[src/rtl/alu_signext_unit.sv]
// rtl/alu_signext_unit.sv - registered 8-bit add/subtract execute stage with immediate sign extension
// One-cycle latency: operand mux, ALU and flags are combinational, all outputs come from one register stage.

module SignExt_3to8 (
    input  logic [2:0] a,
    output logic [7:0] out
);
    assign out = {{5{a[2]}}, a};
endmodule

module SignExt_5to8 (
    input  logic [4:0] a,
    output logic [7:0] out
);
    assign out = {{3{a[4]}}, a};
endmodule

module ALU (
    input  logic [7:0] a,
    input  logic [7:0] b,
    input  logic       op,
    output logic [7:0] out
);
    logic [7:0] b_eff;

    // Subtract is a + ~b + 1 so add and subtract share one adder.
    assign b_eff = op ? ~b : b;
    assign out   = a + b_eff + {7'd0, op};
endmodule

module alu_signext_unit (
    input  logic       clk,
    input  logic       reset,
    input  logic       in_valid,
    input  logic [7:0] a,
    input  logic [7:0] b,
    input  logic [2:0] imm3,
    input  logic [4:0] imm5,
    input  logic [1:0] bsel,
    input  logic       op,
    output logic [7:0] result,
    output logic [7:0] ext3,
    output logic [7:0] ext5,
    output logic       zero,
    output logic       negative,
    output logic       carry,
    output logic       overflow,
    output logic       out_valid
);
    logic [7:0] ext3_d, ext5_d, opb, alu_out, x;
    logic [8:0] sum;
    logic       zero_d, negative_d, carry_d, overflow_d;

    logic [7:0] result_q, ext3_q, ext5_q;
    logic       zero_q, negative_q, carry_q, overflow_q, out_valid_q;

    SignExt_3to8 u_sext3 (.a(imm3), .out(ext3_d));
    SignExt_5to8 u_sext5 (.a(imm5), .out(ext5_d));

    always_comb begin
        opb = b;
        case (bsel)
            2'b01:   opb = ext3_d;
            2'b10:   opb = ext5_d;
            default: opb = b;
        endcase
    end

    ALU u_alu (.a(a), .b(opb), .op(op), .out(alu_out));

    // Flags come from the 9-bit sum; for subtract carry out means "no borrow".
    assign x          = op ? ~opb : opb;
    assign sum        = {1'b0, a} + {1'b0, x} + {8'd0, op};
    assign zero_d     = (alu_out == 8'd0);
    assign negative_d = alu_out[7];
    assign carry_d    = sum[8];
    assign overflow_d = (a[7] == x[7]) && (alu_out[7] != a[7]);

    always_ff @(posedge clk) begin
        if (reset) begin
            result_q    <= 8'd0;
            ext3_q      <= 8'd0;
            ext5_q      <= 8'd0;
            zero_q      <= 1'b0;
            negative_q  <= 1'b0;
            carry_q     <= 1'b0;
            overflow_q  <= 1'b0;
            out_valid_q <= 1'b0;
        end else begin
            out_valid_q <= in_valid;
            if (in_valid) begin
                result_q   <= alu_out;
                ext3_q     <= ext3_d;
                ext5_q     <= ext5_d;
                zero_q     <= zero_d;
                negative_q <= negative_d;
                carry_q    <= carry_d;
                overflow_q <= overflow_d;
            end
        end
    end

    assign result    = result_q;
    assign ext3      = ext3_q;
    assign ext5      = ext5_q;
    assign zero      = zero_q;
    assign negative  = negative_q;
    assign carry     = carry_q;
    assign overflow  = overflow_q;
    assign out_valid = out_valid_q;
endmodule

[config.mk]
export PLATFORM = asap7
export DESIGN_NAME = alu_signext_unit
export DESIGN_NICKNAME = d
export VERILOG_FILES = /design/src/rtl/alu_signext_unit.sv
export SDC_FILE = /design/constraint.sdc
export NUM_CORES = 1
export LEC_CHECK = 0
export ABC_CLOCK_PERIOD_IN_PS = 810
export BUFFER_PORTS_ARGS = -buffer_cell BUFx2_ASAP7_75t_R
export CAP_MARGIN = 40
export CORE_UTILIZATION = 45
export CORNER = BC
export DETAILED_ROUTE_END_ITERATION = 8
export PLACE_DENSITY_LB_ADDON = 0.25
export SETUP_SLACK_MARGIN = 20.0
export SLEW_MARGIN = 20
export SYNTH_ARGS = -nofsm -noshare
export SYNTH_HDL_FRONTEND = slang
export SYNTH_SLANG_ARGS = --single-unit
[constraint.sdc]
# times in ps, capacitances in fF
create_clock -name clk -period 810 [get_ports clk]
set_input_delay 0 -clock clk [delete_from_list [all_inputs] [get_ports clk]]
set_output_delay 0 -clock clk [all_outputs]
set_load 0.5 [all_outputs]
Word-level counts from Yosys, hierarchy flattened
Cells that the tools add are included.
W data, S select, Z words.
{"block": "word_totals", "regBits": 21, "latch_bits": 0, "mem_bits_rw": 0, "romBits": 0, "input_bits": 30, "out_inout_bits": 29, "word_cells": 21, "memories": 0}
{"block": "op_classes", "n_addsub": 4, "n_mul": 0, "n_div": 0, "n_lt_le_gt_ge": 0, "eq_ne": 4, "n_shift": 0, "n_mux": 2, "bitwise": 1, "n_reduce_logical": 2}
{"op": "$pmux W8 S2", "count": 1}
{"op": "$add A8 B8 Y9", "count": 1}
{"op": "$add A9 B1 Y9", "count": 1}
{"op": "$add A8 B1 Y8", "count": 1}
{"op": "$add A8 B8 Y8", "count": 1}
{"op": "$logic_not A8 Y1", "count": 1}
{"op": "$mux W8", "count": 1}
{"op": "$not A8 Y8", "count": 1}
{"op": "$eq A2 B1 Y1 const B", "count": 1}
{"op": "$eq A2 B2 Y1 const B", "count": 1}
{"op": "$eq A1 B1 Y1", "count": 1}
{"op": "$logic_and A1 B1 Y1", "count": 1}
{"op": "$ne A1 B1 Y1", "count": 1}

Longest topological paths before layout
Gate-level depths: netlist (run 1).
{"block": "depth", "word_depth": 8, "mapped_depth": 13, "ltp_nobuf": 12}

By module
From an unflattened synthesis (run 1), not the netlist that was laid out.
{"block": "unflattened", "hier_cells": 357, "area_unflattened_um2": 41.436}
{"module": "alu_signext_unit", "instances": 1, "cells_each": 238, "area_each_um2": 29.131, "seq_area_each_um2": 8.165}
{"module": "ALU", "instances": 1, "cells_each": 103, "area_each_um2": 11.139, "seq_area_each_um2": 0.000}
{"module": "SignExt_3to8", "instances": 1, "cells_each": 8, "area_each_um2": 0.583, "seq_area_each_um2": 0.000}
{"module": "SignExt_5to8", "instances": 1, "cells_each": 8, "area_each_um2": 0.583, "seq_area_each_um2": 0.000}

Worst setup path before layout (run 1)
No wires, ideal clock.
{"block": "synth_path", "path_type": "input -> register", "from": "input bsel[1]", "to": "register zero_q (netlist: zero)", "setup_time_ps": 15.1, "t_arrival_ps": 300.7, "t_required_ps": 794.9, "path_slack_ps": 494.1, "path_stages": 13, "n_path_buf": 1, "cell_sequence": "BUFx6f > XOR2x1 > NOR2x1 > OR4x1 > AO21x2 > OA211x2 > AO221x1 > AO211x2 > AND2x2 > FAx1 > AND5x1 > AND4x1 > AO31x2"}
{"block": "synth_between", "elab_chain_cells": 7, "elab_cells_between_ends": 8, "cone_classes": "add/sub: 2; eq/ne: 2; mux: 2; bitwise: 1; reduce/logical: 1"}
{"element": "from (decl)", "line": "39", "source": "input logic [1:0] bsel,"}
{"element": "$eq A2 B2 Y1 / $eq A2 B1 Y1 (equally long branches)", "line": "62", "source": "case (bsel)"}
{"element": "$pmux W8 S2 (*)", "line": "62"}
{"element": "$not A8 Y8", "line": "27", "source": "assign b_eff = op ? ~b : b;"}
{"element": "$mux W8 (*)", "line": "27"}
{"element": "$add A8 B8 Y8 (*)", "line": "28", "source": "assign out = a + b_eff + {7'd0, op};"}
{"element": "$add A8 B1 Y8 (*)", "line": "28"}
{"element": "$logic_not A8 Y1 (*)", "line": "74", "source": "assign zero_d = (alu_out == 8'd0);"}
{"element": "to (signal assigned)", "line": "95", "source": "zero_q <= zero_d;"}
{"element": "to (decl)", "line": "55", "source": "logic zero_q, negative_q, carry_q, overflow_q, out_valid_q;"}
Mark *: on every way between the ends. The rest lies on a longest branch, timed or not.
A chain may end at the register's enable or synchronous reset.

Final worst setup path (run 1)
{"block": "layout_path", "from": "input bsel[0]", "to": "register zero_q (netlist: zero)"}
Same word-level chain as after synthesis.

==> metrics.txt, run 1 <==
Synth area leaders=DFFHQNx1 24%, OA211x2 11%, INVx1 6.1%; cell area after layout=29.92 sq um; RSZ-0062 raised after global routing=no; DP Cell Count=between 200 and 300; cells after synthesis=roughly 200; Via Count=~1.9k; FFs w/ async S/R, synth=0; cell accounting for the most synthesized area=DFFHQNx1; synth warn=1; Vias/cell=~6.1; distinct cell type count after synthesis=32; CP Class=primary input to register; top-count cell post-synth=INVx1; status=complete, but fails checks; Worst Setup Start Kind=primary input; clock skew=0 ps; Die Wd=9.340 microns; failing checks=hold timing; drt first pass iters=3; nets=between 200 and 300; fin crit period=a little over 300 ps; Hold WC Path Type=primary input to register; core area=51.18 sq um; worst path arrival time=334 ps; DR iter-0 viols=53; Slew @ Worst Pin=99.37 ps; Placer Congestion=just under 0.5; global-route wire length before repair=roughly 760 microns; final hold violation count=1; io pins=approximately 60; Post-synth top cells=34 x INVx1, 23 x OA211x2, 20 x DFFHQNx1, 17 x NAND2x1, 14 x BUFx2; CTS max path bufs=2; ANT cells=0; LEAKAGE=0.01871 uW; sequential-to-total area share from yosys stat=0.2405; Buffers on Ports=58; share of cells above drive strength 1=0.5458; htree depth=1; setup_tns=0 ps; GRT Overall Usage=0.06518; Hold WS=-0.2507 ps; Area after DPL=between 20 and 30 sq um; Root Driver=BUFx2; Fmax=between 3000 and 4000 MHz; CTS Buf Count=3; Clock Sinks=20; pins over their slew limit=0; Cell Count, Final, Fillers Out=314; pwr/cell area=4093 nW/um^2; Max Fanout on Critical Path=14; period utilization=0.3769; area share of the largest cell type after synthesis=0.2405; die area=about 87 sq um; Worst-path clk slew=approximately 27 ps; Slew headroom=0.6895; syn nets=approximately 240; Yosys reg bits=20; Area Growth Syn to Fin=23.39%; setup violators final=0; drt total wl=approximately 460 microns; Synth Cell Area=24.25 sq um; top_reg_cell synth=DFFHQNx1; syn avg cell area=0.1189 sq um; vias in the first global route=1839; CP Capture Type=register; CP required=between 800 and 900 ps; Worst-Skew Late Latency=roughly 36 ps; GRT overflow=0; largest net degree at the start of global routing=33; DRT antenna net count=0; Die H=slightly above 9 microns; num rows=26; CTS tree=built; total chip power=about 120 uW; Residual DRC=0; Max Cap Viol=0; Initial Util=0.4738; PostCTS Resize Cnt=0; Worst VDD drop=between 1 and 1.5 mV; HPWL Detailed=between 300 and 400 microns; average wire per standard cell=approximately 1.5 microns
==> worst max-delay path, stage by stage <==
cell and delay (ps):
BUFx2 26, INVx2 19, OR3x1 31, OA211x2 30
XNOR2x2 24, OA211x2 28, AO221x1 23, AO211x2 20
AND2x2 17, FAx1 39, AND5x1 33, AND4x1 24
AO31x2 16
==> final timing paths <==
| check | start | end | slack (ps) | cells past startpoint |
|---|---|---|---|---|
| setup / recovery | bsel[0] | zero | 505 | 13 |
| hold / removal | imm5[2] | ext5[2] | -0.3 | 4 |
| setup reg to reg | zero | zero | 716 | 3 |
| hold reg to reg | result[1] | result[1] | 37 | 1 |
==> stage by stage <==
step | hold slack [ps] | setup WS, ps | utilization
6_report | -0.2507 | 504.7 | 0.5846
5_1_grt | 0.6799 | 495.0 | 0.5846
4_1_cts | 0.09361 | 504.0 | 0.5832
3_5_place_dp | 13.36 | 460.7 | 0.5632
3_3_place_gp | 13.57 | 465.5 | 0.5632
2_1_floorplan | -4.735 | 494.1 | -
==> what timing repair did <==
action                     4_1_cts  5_1_grt
setup buffers                    0        0
hold endpoints to repair         8        1
hold buffers                    10        1
setup endpoints to repair        0        0
==> logic make-up after synthesis <==
kind of cell / count (synthesis) / share of synthesized area
simple gates: 64 / 0.2369
buf+inv: 51 / 0.1143
compound gates: 46 / 0.2574
flops: 20 / 0.2405
xor+xnor: 16 / 0.1070
fa+ha+maj: 7 / 0.04390
==> placed cells by master, fill, tap and decap left out, types with 2 or more instances in the layout <==
| cell type | instances |
|---|---|
| AOI211x1 | 3 |
| AO21x1 | 6 |
| AND4x1 | 5 |
| OA31x2 | 4 |
| DFFHQNx1 | 20 |
| OA211x2 | 23 |
| BUFx2 | 72 |
| INVx1 | 34 |
| MAJx2 | 5 |
| AND2x2 | 9 |
| INVx2 | 2 |
| XOR2x2 | 5 |
| AO211x2 | 2 |
| AND5x1 | 2 |
| OR2x2 | 7 |
| XNOR2x2 | 9 |
| AO31x2 | 2 |
| OR3x1 | 12 |
| FAx1 | 2 |
| AND3x1 | 7 |
| NAND2x1 | 17 |
| NOR2x1 | 4 |
==> sequential cells by signal (all words and copies together) (netlist names) <==
register	cells
out_valid	1
result	8
zero	1
ext3	3
ext5	5
overflow	1
carry	1
==> final cells by class <==
type	instances	area [sq um]
clock buffers	3	0.2187
clock inverters	1	0.07290
fillers	298	21.26
inverters	36	1.604
multi-input cells	133	15.64
flip-flops and latches	20	5.832
well taps	52	1.516
repair buffers	69	5.030
==> metal layers <==
metal	up-vias	share of wire	routed length, microns	GRT usage
M1	795	-	-	-
M2	978	0.38	174	0.1242
M3	104	0.48	221	0.1357
M4	35	0.086	40	0.03282
M5	0	0.058	27	0.02447
M6	0	0	0	0
M7	-	0	0	0
==> report_power, final <==
part	leakage, uW	switching, uW	internal [uW]
clock	0.000179	12.9	5.77
combinational	0.0153	27.3	33.8
sequential	0.00321	1.32	41.4
Power figures use the tool's default switching activity.
==> run 2, diff against run 1 <==
Settings changed: ABC_AREA set to 1, ABC_CLOCK_PERIOD_IN_PS 810 to 300.
Clock period 810 ps to 300 ps, I/O delays scaled along.
==> run 2 against run 1 <==
Compared with the run above: the run now ends clean; synthesized cell count up 24%; total power rose to 3.0 times the previous value; clock-buffer cell count unchanged; wire length up 8.9%; final cell count up 28%; sequential share of layout area down 3.7 points; global-route usage up 0.22 points.
==> metrics.txt, run 2 <==
Worst Setup Start Kind=primary input; HPWL Detailed=approximately 440 microns; Cell Count, Final, Fillers Out=between 400 and 500; largest net degree at the start of global routing=21; cells after synthesis=around 250; crit path cell chain=BUFx2 > BUFx2 > NAND3x2 > BUFx3 > OAI21x1 > NOR2x1 > NAND2x1 > AOI21x1 > NOR2x1 > NAND2x1 > OAI21x1 > AOI21x1 > INVx3 > FAx1 > AND3x1 > OAI21x1 > AOI21x1 > NAND2x1 > NOR2x1 > NAND2x1 > AOI21x1; cell area after layout=36.97 sq um; CTS Buf Count=3; Yosys reg bits=20; top-count cell post-synth=INVx1; CP delay by family, top=simple AND/OR/NAND/NOR gates; io pins=59; final core utilization=0.5990; period utilization=0.8668; clock skew=0 ps; pwr/cell area=between 9000 and 10000 nW/um^2; status=finished, final reports clean; Synth Cell Area=~28 sq um; CP peak stage delay=37 ps; max reg flops=8; global-route wire length before repair=just under 900 microns; worst path arrival time=287 ps; Hold WC Path Type=primary input to register; synth warn=1; drt total wl=slightly above 500 microns; Clock Sinks=20; Via Count=2174; Die H=9.942 microns; Max Fanout on Critical Path=3; CP Capture Type=register; CTS tree=built; CP Class=primary input to register; syn avg cell area=0.1122 sq um; Area after DPL=around 35 sq um; cell accounting for the most synthesized area=DFFHQNx1; hold path cells=4; RSZ-0062 raised after global routing=no; average wire per standard cell=about 1.3 microns; CTS max path bufs=2; cell count along the critical path=21; ANT cells=0; core area=about 60 sq um; Placer Congestion=between 0.5 and 0.6; Residual DRC=0; Initial Util=0.4598; top_reg_cell synth=DFFHQNx1; vias in the first global route=about 2.2k; CP required=326 ps; most frequent cells in the layout=83 x BUFx2, 46 x INVx1, 25 x AOI21x1; Vias/cell=approximately 5.4; final hold violation count=0; setup violators final=0; DR iter-0 viols=20; fin crit period=between 200 and 300 ps; drt first pass iters=2; total chip power=between 300 and 400 uW; Buffers on Ports=slightly below 60; setup_tns=0 ps; share of cells above drive strength 1=0.4680; distinct cell type count after synthesis=31; Worst-path clk slew=around 28 ps; sequential-to-total area share from yosys stat=0.2054; num rows=29; WP buf/inv=4; slowest stage cell, crit path=FAx1; pins over their slew limit=0; most common cell after layout, fill and taps aside=BUFx2; Slew headroom=0.7947; htree depth=1; GRT Overall Usage=0.06733; GRT overflow=0; Max Cap Viol=0; syn nets=285; die area=98.84 sq um; area share of the largest cell type after synthesis=0.2054; Worst VDD drop=around 1.8 mV; Area Growth Syn to Fin=30.25%; Synth area leaders=DFFHQNx1 21%, AOI21x1 10%, OAI21x1 9.5%; PostCTS Resize Cnt=0; Die Wd=9.942 microns; DRT antenna net count=0; Root Driver=BUFx2; Worst-Skew Late Latency=approximately 35 ps; LEAKAGE=~0.022 uW; nets=~380; Post-synth top cells=46 x INVx1, 25 x AOI21x1, 24 x NAND2x1, 23 x OAI21x1, 20 x DFFHQNx1; FFs w/ async S/R, synth=0; Slew @ Worst Pin=between 60 and 70 ps; worst r2r path cells=3; Fmax=~3800 MHz; DP Cell Count=376
[run 2: changes by cell type after synthesis, moves of 6 or more]
cell and change:
NOR2x1 +14, OA21x2 +17, OR3x1 -12, AOI21x1 +24
OR2x2 -6, OA211x2 -20, INVx1 +12, OAI21x1 +22
AND3x1 -6, NAND2x1 +7, NOR3x1 +8, XNOR2x2 -9
[run 2: worst register-to-register path: cells and delay by family, from the launching register on]
kind,cells,stage delay (ps)
flops,1,38
compound gates,2,37
buf+inv,1,18
[run 2: logic make-up (layout without fill, tap and decap cells)]
logic type	after synthesis	count (layout)	synth area share
AOI/OAI and AO/OA	78	78	0.3020
xor gates and xnor gates	9	9	0.05187
adders and majority gates	3	3	0.01900
buffers and inverters	73	164	0.1510
DFF	20	20	0.2054
and+or+nand+nor	70	70	0.2707
[run 2: per-layer routing]
layer,global-route usage,wire length [microns],vias up
M5,0.02804,28,0
M1,-,-,955
M7,0,0,-
M2,0.1454,197,1103
M6,0,0,0
M3,0.1356,237,85
M4,0.01820,41,31
[run 2: power breakdown]
group          internal [uW]  switching (uW)  total [uW]  leakage [uW]
clock network           15.5            33.1        48.6      0.000179
logic                   97.2             102         200        0.0187
registers                111            3.21         114       0.00321
total                    224             139         363        0.0221
[run 2: layout make-up]
type                    count  area [sq um]
flip-flops and latches     20         5.832
clock buffers               3        0.2187
inverters                  54         2.610
clock inverters             1       0.07290
well taps                  58         1.691
multi-input cells         160         18.27
fillers                   350         24.76
repair buffers            106         8.281
[run 2: what timing repair did]
item,4_1_cts,5_1_grt
hold buffers,22,0
setup buffers,0,0
endpoints found under the hold margin,16,0
[run 2: path summary, 6_finish.rpt]
kind	from	slack [ps]	endpoint
worst max register to register	ext3[2]	203	ext3[2]
worst max-delay path	imm3[2]	40	zero
worst min register to register	result[4]	46	result[4]
worst min-delay path	a[0]	2	result[0]
[run 2: through the flow]
step                hold slack (ps)  setup WS [ps]
global placement              17.98          5.432
floorplan                     5.115          4.350
finish                        1.693          39.95
CTS                           1.968          39.28
global route                  1.139          25.53
detailed placement            18.16         -1.295
